File: src/rtl/jtag_master_if.sv
// Command/response handshake between a host and the JTAG master engine.
interface jtag_master_if;
    logic        cmd_valid;
    logic        cmd_ready;
    logic [1:0]  cmd_type;
    logic [5:0]  cmd_len;
    logic [63:0] cmd_data;
    logic        rsp_valid;
    logic [63:0] rsp_data;

    // Host side: issues commands, observes responses.
    modport master (
        output cmd_valid, cmd_type, cmd_len, cmd_data,
        input  cmd_ready, rsp_valid, rsp_data
    );

    // Engine side: accepts commands, returns captured TDO data.
    modport slave (
        input  cmd_valid, cmd_type, cmd_len, cmd_data,
        output cmd_ready, rsp_valid, rsp_data
    );
endinterface

File: src/rtl/jtag_master.sv
// JTAG master: runs TAP reset, IR shift and DR shift sequences on a divided
// TCK. Every sequence starts and ends in Run-Test/Idle with TCK low.
module jtag_master #(
    parameter int unsigned CLK_DIV = 4
) (
    input  logic          clk,
    input  logic          rst,
    jtag_master_if.slave  bus,
    output logic          jtag_tck,
    output logic          jtag_tms,
    output logic          jtag_tdi,
    output logic          jtag_trst,
    input  logic          jtag_tdo
);

    localparam logic [7:0] DIV_LAST = 8'(CLK_DIV - 1);

    typedef enum logic [2:0] {
        PORST,
        IDLE,
        RESET_SEQ,
        HEADER,
        SHIFT,
        TRAILER,
        DONE
    } state_t;

    state_t      state;
    state_t      next_state;

    logic [7:0]  div_cnt;
    logic        phase;        // 0 = TCK low half, 1 = TCK high half
    logic [5:0]  cnt;          // period index within the current state
    logic [5:0]  cnt_next;
    logic [1:0]  type_q;
    logic [5:0]  len_q;
    logic [63:0] data_q;
    logic [63:0] rsp_q;
    logic        por;          // reset sequence was started by rst, not by a command

    logic        active;
    logic        tick_mid;
    logic        tick_end;
    logic        accept;
    logic        period_start;
    logic        ir_next;
    logic [5:0]  hdr_last;
    logic        period_tms;
    logic        period_tdi;
    logic        period_trst;

    assign active   = (state == RESET_SEQ) || (state == HEADER) ||
                      (state == SHIFT)     || (state == TRAILER);
    assign tick_mid = active && !phase && (div_cnt == DIV_LAST);
    assign tick_end = active &&  phase && (div_cnt == DIV_LAST);
    assign accept   = (state == IDLE) && bus.cmd_valid;
    assign hdr_last = (type_q == 2'd1) ? 6'd3 : 6'd2;

    // Drive levels are loaded one edge ahead: on acceptance, on the power-on
    // kick-off, or when a TCK period ends (TCK falls on the same edge).
    assign period_start = (state == PORST) || accept || tick_end;

    // State register.
    always_ff @(posedge clk or posedge rst) begin
        if (rst) begin
            state <= PORST;
        end else begin
            state <= next_state;
        end
    end

    // Next-state selection; every sequence step advances only at a period end.
    always_comb begin
        next_state = state;
        case (state)
            PORST:     next_state = RESET_SEQ;
            IDLE: begin
                if (bus.cmd_valid) begin
                    if (bus.cmd_type == 2'd1 || bus.cmd_type == 2'd2) begin
                        next_state = HEADER;
                    end else begin
                        next_state = RESET_SEQ;
                    end
                end
            end
            RESET_SEQ: if (tick_end && cnt == 6'd5)     next_state = por ? IDLE : DONE;
            HEADER:    if (tick_end && cnt == hdr_last) next_state = SHIFT;
            SHIFT:     if (tick_end && cnt == len_q)    next_state = TRAILER;
            TRAILER:   if (tick_end && cnt == 6'd1)     next_state = DONE;
            DONE:      next_state = IDLE;
            default:   next_state = PORST;
        endcase
    end

    // Handshake outputs decoded from the state.
    always_comb begin
        bus.cmd_ready = (state == IDLE);
        bus.rsp_valid = (state == DONE);
        bus.rsp_data  = rsp_q;
    end

    // TMS/TDI/TRST levels for the period about to begin.
    always_comb begin
        cnt_next    = (next_state != state) ? 6'd0 : cnt + 6'd1;
        ir_next     = (state == IDLE) ? (bus.cmd_type == 2'd1) : (type_q == 2'd1);
        period_tms  = 1'b0;
        period_tdi  = 1'b0;
        period_trst = 1'b0;
        case (next_state)
            RESET_SEQ: begin
                period_tms  = (cnt_next < 6'd5);
                period_trst = (cnt_next < 6'd5);
            end
            HEADER:  period_tms = ir_next ? (cnt_next < 6'd2) : (cnt_next == 6'd0);
            SHIFT: begin
                period_tms = (cnt_next == len_q);
                period_tdi = data_q[cnt_next];
            end
            TRAILER: period_tms = (cnt_next == 6'd0);
            default: ;
        endcase
    end

    // TCK divider: CLK_DIV cycles low, then CLK_DIV cycles high, restarting
    // cleanly whenever no sequence is running.
    always_ff @(posedge clk or posedge rst) begin
        if (rst) begin
            div_cnt  <= '0;
            phase    <= 1'b0;
            jtag_tck <= 1'b0;
        end else begin
            if (!active) begin
                div_cnt <= '0;
                phase   <= 1'b0;
            end else if (div_cnt == DIV_LAST) begin
                div_cnt <= '0;
                phase   <= ~phase;
            end else begin
                div_cnt <= div_cnt + 8'd1;
            end
            if (tick_mid) begin
                jtag_tck <= 1'b1;
            end else if (tick_end) begin
                jtag_tck <= 1'b0;
            end
        end
    end

    // Period counter and pin levels, updated at each period start.
    always_ff @(posedge clk or posedge rst) begin
        if (rst) begin
            cnt       <= '0;
            jtag_tms  <= 1'b1;
            jtag_tdi  <= 1'b0;
            jtag_trst <= 1'b1;
        end else if (period_start) begin
            cnt       <= cnt_next;
            jtag_tms  <= period_tms;
            jtag_tdi  <= period_tdi;
            jtag_trst <= period_trst;
        end
    end

    // Command latch and power-on flag.
    always_ff @(posedge clk or posedge rst) begin
        if (rst) begin
            type_q <= '0;
            len_q  <= '0;
            data_q <= '0;
            por    <= 1'b1;
        end else begin
            if (state == IDLE) begin
                por <= 1'b0;
            end
            if (accept) begin
                type_q <= bus.cmd_type;
                len_q  <= bus.cmd_len;
                data_q <= bus.cmd_data;
            end
        end
    end

    // TDO capture on the rising TCK edge of each shift period.
    always_ff @(posedge clk or posedge rst) begin
        if (rst) begin
            rsp_q <= '0;
        end else if (accept) begin
            rsp_q <= '0;
        end else if (tick_mid && state == SHIFT) begin
            rsp_q[cnt] <= jtag_tdo;
        end
    end

endmodule

File: src/flat_wrapper.sv
// flat-port wrapper written by rule: the top's interface ports become plain ports
module jtag_master_flat 
#(
    parameter int unsigned CLK_DIV = 4
)
  (clk, rst, jtag_tck, jtag_tms, jtag_tdi, jtag_trst, jtag_tdo, bus_cmd_valid, bus_cmd_type, bus_cmd_len, bus_cmd_data, bus_cmd_ready, bus_rsp_valid, bus_rsp_data);
  jtag_master_if bus_i ();
  input  logic clk;
  input  logic rst;
  output logic jtag_tck;
  output logic jtag_tms;
  output logic jtag_tdi;
  output logic jtag_trst;
  input  logic jtag_tdo;
  input wire logic [$bits(bus_i.cmd_valid)-1:0] bus_cmd_valid;
  input wire logic [$bits(bus_i.cmd_type)-1:0] bus_cmd_type;
  input wire logic [$bits(bus_i.cmd_len)-1:0] bus_cmd_len;
  input wire logic [$bits(bus_i.cmd_data)-1:0] bus_cmd_data;
  output wire logic [$bits(bus_i.cmd_ready)-1:0] bus_cmd_ready;
  output wire logic [$bits(bus_i.rsp_valid)-1:0] bus_rsp_valid;
  output wire logic [$bits(bus_i.rsp_data)-1:0] bus_rsp_data;
  assign bus_i.cmd_valid = bus_cmd_valid;
  assign bus_i.cmd_type = bus_cmd_type;
  assign bus_i.cmd_len = bus_cmd_len;
  assign bus_i.cmd_data = bus_cmd_data;
  assign bus_cmd_ready = bus_i.cmd_ready;
  assign bus_rsp_valid = bus_i.rsp_valid;
  assign bus_rsp_data = bus_i.rsp_data;
  jtag_master #(.CLK_DIV(CLK_DIV)) u_core (.clk(clk), .rst(rst), .bus(bus_i), .jtag_tck(jtag_tck), .jtag_tms(jtag_tms), .jtag_tdi(jtag_tdi), .jtag_trst(jtag_trst), .jtag_tdo(jtag_tdo));
endmodule
File: config.mk
export PLATFORM = ihp-sg13g2
export DESIGN_NAME = jtag_master_flat
export DESIGN_NICKNAME = d
export VERILOG_FILES = /design/src/rtl/jtag_master_if.sv /design/src/rtl/jtag_master.sv /design/src/flat_wrapper.sv
export SDC_FILE = /design/constraint.sdc
export NUM_CORES = 1
export LEC_CHECK = 0
export BUFFER_PORTS_ARGS = -buffer_cell sg13g2_buf_2
export CAP_MARGIN = 20
export CORE_MARGIN = 22
export CORE_UTILIZATION = 56
export CTS_BUF_LIST = sg13g2_buf_4 sg13g2_buf_8
export DETAILED_ROUTE_END_ITERATION = 10
export PLACE_DENSITY = 0.81
export RECOVER_POWER = 100
export SLEW_MARGIN = 20
export SYNTH_ARGS = -nofsm -noshare
export SYNTH_HDL_FRONTEND = slang
export SYNTH_SLANG_ARGS = --single-unit
File: constraint.sdc
create_clock -name clk -period 10.4 [get_ports clk]
set_clock_uncertainty 0.1 [all_clocks]
set_input_delay 1.04 -clock clk [delete_from_list [all_inputs] [get_ports clk]]
set_output_delay 1.04 -clock clk [all_outputs]
set_load 0.01 [all_outputs]
==> results of run 1 <==
==> Yosys cell counts, types with 6 or more instances <==
cell type	number	area (um2)
xor2_1	6	87.09
nor3_1	17	154.2
a21o_1	6	76.20
nand4_1	12	130.6
dfrbpq_1	159	7789
nand2_1	36	261.3
nand2b_1	17	154.2
buf_1	37	268.5
buf_2	13	117.9
mux2_1	80	1452
xnor2_1	20	290.3
buf_4	12	174.2
a22oi_1	12	130.2
nand3_1	73	662.3
buf_8	8	188.7
inv_1	18	97.98
and2_1	11	99.79
a221oi_1	9	130.6
o21ai_1	100	907.2
nor2b_1	12	108.9
nor2_1	32	232.2
a21oi_1	81	734.8
nand3b_1	7	88.91
nor2_2	10	108.9
==> cell usage in the layout, fill, tap and decap left out, drive strengths merged <==
cell type and count:
or4 3, a21oi 82, mux4 3, inv 22
nand3b 7, and4 2, buf 286, nor4 9
a22oi 12, nor2b 13, nand4 12, nand2 41
mux2 80, nand3 73, a21o 6, dfrbpq 159
nor3 18, or3 1, and3 3, nand2b 17
and2 11, o21ai 100, a221oi 9, xnor2 20
or2 5, nor2 42, xor2 6
==> kinds of logic after synthesis <==
logic type                count (synthesis)
AOI/OAI and AO/OA                       209
xor gates and xnor gates                 26
buffers and inverters                    91
DFF                                     159
muxes                                    83
and+or+nand+nor                         257
==> final cells by class <==
type / count / area (um2) / area share, %
flip-flops and latches: 159 / 7789 / 45.23
multi-input cells: 575 / 6292 / 36.54
repair buffers: 237 / 1854 / 10.77
clock buffers: 49 / 1156 / 6.712
inverters: 21 / 123.4 / 0.7165
clock inverters: 1 / 5.443 / 0.03161
==> flip-flops by register name (all words and copies together) (netlist names), 2 cells and up <==
register,cells
u_core.cnt,6
u_core.len_q,6
u_core.state,3
u_core.div_cnt,8
u_core.type_q,2
u_core.bus.rsp_data,64
u_core.data_q,64
==> worst max-delay path, stage by stage, from the launching register on <==
cell and delay [ns]:
dfrbpq_1 0.20, nor4_1 0.28, nand4_1 0.41, nor4_1 0.61, nand2_1 0.35, nor2b_1 0.39
nand3_1 0.18, a21oi_1 0.11
==> layer usage <==
metal	up-vias	wire, um
Metal2	3240	16520
Metal5	-	31
Metal1	3510	-
Metal3	321	14480
Metal4	8	1852
==> metrics by stage <==
step	setup WS [ns]	cell area (um2)
floorplan	6.346	15010
global placement	7.554	16240
detailed placement	7.487	16240
CTS	7.812	17400
global route	7.405	17220
finish	7.639	17220
==> report_power, final <==
group / switching (W) / internal, W / total, W
registers: 0.000125 / 0.00122 / 0.00135
logic: 0.000358 / 0.000289 / 0.000648
clock network: 0.000183 / 0.000345 / 0.000528
==> final timing paths <==
path | end
max reg2reg | u_core.bus.rsp_data[8]$_DFFE_PP0P_
min reg2reg | u_core.jtag_tck$_DFFE_PP0P_
max in group asynchronous | u_core.data_q[63]$_DFFE_PP0P_
min in group asynchronous | u_core.data_q[13]$_DFFE_PP0P_
min | u_core.jtag_tck$_DFFE_PP0P_
max | u_core.bus.rsp_data[8]$_DFFE_PP0P_
==> metrics, run 1 <==
run status finished, violations left; failing checks fanout limit; Core ar. around 27000 um2; post-synthesis xor/xnor area fraction approximately 2.5%; maxcap violations 0; vias 7079; setup tns final 0 ns; final non-filler cell total 1042; unrepaired setup endpoints after global routing no; Avg Vias per Cell ~6.8; Reg2Reg Depth 7; Worst R2R Start u_core.div_cnt[5]$_DFF_PP0_; DR pass1 iterations 5; GRT Overall Usage 10.19%; # rows 43; clock root buffer master buf_8; DIE AREA about 43000 um2; Worst Tran Pin Value approximately 0.83 ns; CP required about 10 ns; Fin. Hold Viols 0; Max Slew Vio Count 0; total clock sinks roughly 160; Residual DRC 0; RePlAce Congestion roughly 0.55; gr ovfl total 0; # IOs ~150; Tcrit/Tclk final approximately a quarter; maximum clock frequency roughly 360 MHz; Worst Hold Depth 2; placed insts approximately 990; post-route ant nets 0; R2R setup slack about 7.6 ns; WP data arrival about 2.8 ns; HP Class reg2reg; H-tree lvl count 5; main combinational cell family by area after synthesis simple AND/OR/NAND/NOR gates; Pleak about 700 nW; vias in the first global route between 7000 and 8000; Worst Setup Path Type reg2reg; GR Util Metal4 0.3757%; proportion of layout cells with a drive suffix above 1 between 10% and 20%; Hold Crit Start u_core.jtag_tck$_DFFE_PP0P_; CTS tree built; Initial Util a little under three fifths; TAP cells 0; fin crit period 2.761 ns; Metal3 Track Usage GR about 16%; Initial DRC Count 521; Post-CTS Setup Repair Bufs 0; Die Height 207.7 um; Rel. slew slack around two thirds; Most Crowded Layer GR Metal2; # diodes 0; Clk Latency, worst-skew pair 0.31 ns; nets@finish 1119; first-pass GRT wire length ~50 mm; CP max FO 8; register area share after synthesis a little over 50%; Synth Instances between 800 and 900; synthesized area 15010 um2; critical path startpoint category flip-flop; DPL Wire Length between 20 and 25 mm; pin count of the biggest net entering global routing 17; WL/cell 31.56 um; simple-gate share of the synthesized area between 10% and 20%; post-synthesis compound-gate area fraction 13.28%; CP endpoint kind flip-flop; Setup crit start u_core.div_cnt[5]$_DFF_PP0_; multiplexer share of the synthesized area between 10% and 20%; clock buffer count from CTS 49; Tot Pwr between 0.002 and 0.003 W; Layout area overhead 14.75%; post-layout util between 60% and 70%; Max clock buf depth 3; Pwr per Cell Area about 150 nW/um2; die width 207.7 um; VDD IR max just over 2000 uV; syn avg cell area ~18 um2; Synth Warn # 1; Hold Slack 0.1983 ns; Post-CTS Resized 0; max-fanout violation count 1; predominant post-synthesis flop cell dfrbpq_1; global routing usage on Metal2 approximately 26%; syn nets ~900; clock transition at the registers of the reported paths 0.03 ns; final WL roughly 33 mm; Setup Viol. Count Final 0; Fill cells roughly 1300; Yosys cell types 38; hold buffer count at cts 0; Port Buffer Count ~150; initial antenna violation count 0; Seq cells post-synth between 150 and 200
Note: power is estimated with default switching activity, not from simulation.
==> run 2: changes to the inputs <==
- clock period: 10.4 -> 2.65 ns (I/O delays scaled with it)
==> run 2 against run 1 <==
The run still ends with fanout limit unresolved. Worst hold slack got worse by 0.17 ns. Critical path depth rose by 3. Register-to-register slack got worse by 7.4 ns. Sequential share of layout area fell by 0.35 points. Final area rose by 0.77%. First-iteration DRC count fell by 9.6%. Critical endpoint is now u_core.jtag_tdi$_DFFE_PP0P_.
==> metrics, run 2 (synthesized netlist as in run 1, its figures left out) <==
run status finished, violations left; failing checks fanout limit; Post-CTS Setup Repair Bufs 0; CTS tree built; first-pass GRT wire length just over 50 mm; CP endpoint kind flip-flop; GRT Overall Usage between 10 and 15%; Initial DRC Count 471; # rows 43; # IOs 146; Worst Hold Depth 3; most frequent cells in the layout buf_1, dfrbpq_1, o21ai_1; max-fanout violation count 1; Clk Latency, worst-skew pair about 0.30 ns; fin crit period roughly 2.4 ns; H-tree lvl count 5; Max clock buf depth 3; Pleak around 700 nW; Fin. Hold Viols 0; maximum clock frequency approximately 420 MHz; Residual DRC 0; clock buffer count from CTS 49; clock root buffer master buf_8; VDD IR max around 8000 uV; post-layout util between 60 and 70%; CP required 2.74 ns; unrepaired setup endpoints after global routing no; pin count of the biggest net entering global routing 17; post-route ant nets 0; Fill cells about 1300; most common cell after layout, fill and taps aside buf_1; WL/cell about 32 um; DR pass1 iterations 5; clock transition at the registers of the reported paths approximately 0.030 ns; final WL about 33 mm; DIE AREA 43140 um2; initial antenna violation count 0; setup tns final 0 ns; critical path startpoint category flip-flop; vias in the first global route 7212; Rel. slew slack between 70% and 80%; HP Class in2reg; Initial Util about 57%; gr ovfl total 0; Layout area overhead 15.63%; Pwr per Cell Area between 500 and 600 nW/um2; proportion of layout cells with a drive suffix above 1 between 10% and 20%; TAP cells 0; Core ar. ~27000 um2; Post-CTS Resized 0; total clock sinks approximately 160; Setup Viol. Count Final 0; die width ~210 um; DPL Wire Length ~25 mm; Worst Tran Pin Value between 0.7 and 0.8 ns; Tcrit/Tclk final between 90% and 100%; RePlAce Congestion 0.5553; Port Buffer Count about 150; hold buffer count at cts 0; Reg2Reg Depth 10; Worst Setup Path Type reg2reg; Die Height between 200 and 250 um; WP data arrival 2.48 ns; Max Slew Vio Count 0; maxcap violations 0; CP max FO 7; Avg Vias per Cell 6.789; vias slightly above 7000; # diodes 0; nets@finish 1133
==> run 2: changes by cell type in the layout (fill, tap and decap cells not counted) <==
cell,before,now
nand2_1,39,36
inv_1,19,20
buf_2,74,76
nand2_2,2,5
inv_2,2,1
nor4_2,3,4
nor4_1,6,5
nor2_1,36,34
buf_1,163,175
nor2_2,6,8
==> run 2: routing by layer <==
metal	share of wire [%]	GRT usage, %	up-vias	routed length (um)
Metal1	-	-	3534	-
Metal2	50	25.58	3365	16870
Metal3	44	16.23	268	14750
Metal4	5.4	0.8035	2	1822
Metal5	0	0	-	0
==> run 2: layout make-up <==
type                       count  area (um2)  share of cell area [%]
sequential                   159        7789                   44.89
multi-input combinational    575        6321                   36.43
timing repair buffer         251        1960                   11.29
clock buffer                  49        1156                   6.660
inverter                      21       121.6                  0.7005
clock inverter                 1       5.443                 0.03137
==> run 2: report_power, final <==
group          total, W  switching (W)  internal, W
Sequential      0.00529       0.000494      0.00479
Clock           0.00208       0.000723      0.00135
Combinational   0.00257        0.00142      0.00115
==> run 2: final timing paths <==
| kind | start | to | slack, ns |
|---|---|---|---|
| setup / recovery | u_core.div_cnt[5]$_DFF_PP0_ | u_core.jtag_tdi$_DFFE_PP0P_ | 0.26 |
| hold / removal | bus_cmd_data[2] | u_core.data_q[2]$_DFFE_PP0P_ | 0.03 |
| setup reg to reg | u_core.div_cnt[5]$_DFF_PP0_ | u_core.jtag_tdi$_DFFE_PP0P_ | 0.26 |
| hold reg to reg | u_core.jtag_tms$_DFFE_PP1P_ | u_core.jtag_tms$_DFFE_PP1P_ | 0.20 |
| max in group asynchronous | rst | u_core.type_q[0]$_DFFE_PP0P_ | 1.30 |
| min in group asynchronous | rst | u_core.bus.rsp_data[35]$_DFFE_PP0P_ | 0.22 |
==> run 2: critical path: stages (launching register included) <==
cell	delay [ns]
dfrbpq_1	0.21
nor4_1	0.30
nand4_1	0.44
nor4_1	0.23
a21o_1	0.17
buf_1	0.16
nor2_1	0.09
a221oi_1	0.21
a221oi_1	0.09
nor3_1	0.15
a21o_1	0.13
==> run 2: metrics by stage <==
stage	hold slack (ns)	instances	power, W	worst slack (ns)	area (um2)
floorplan	0.1625	825	0.006970	0.6978	15010
global placement	0.1947	1006	0.007899	0.5691	16370
detailed placement	0.1983	1006	0.007966	0.4451	16370
CTS	0.02061	1056	0.01006	0.4245	17530
global route	0.01486	1056	0.01037	0.1752	17350
finish	0.03028	1056	0.009934	0.2596	17350
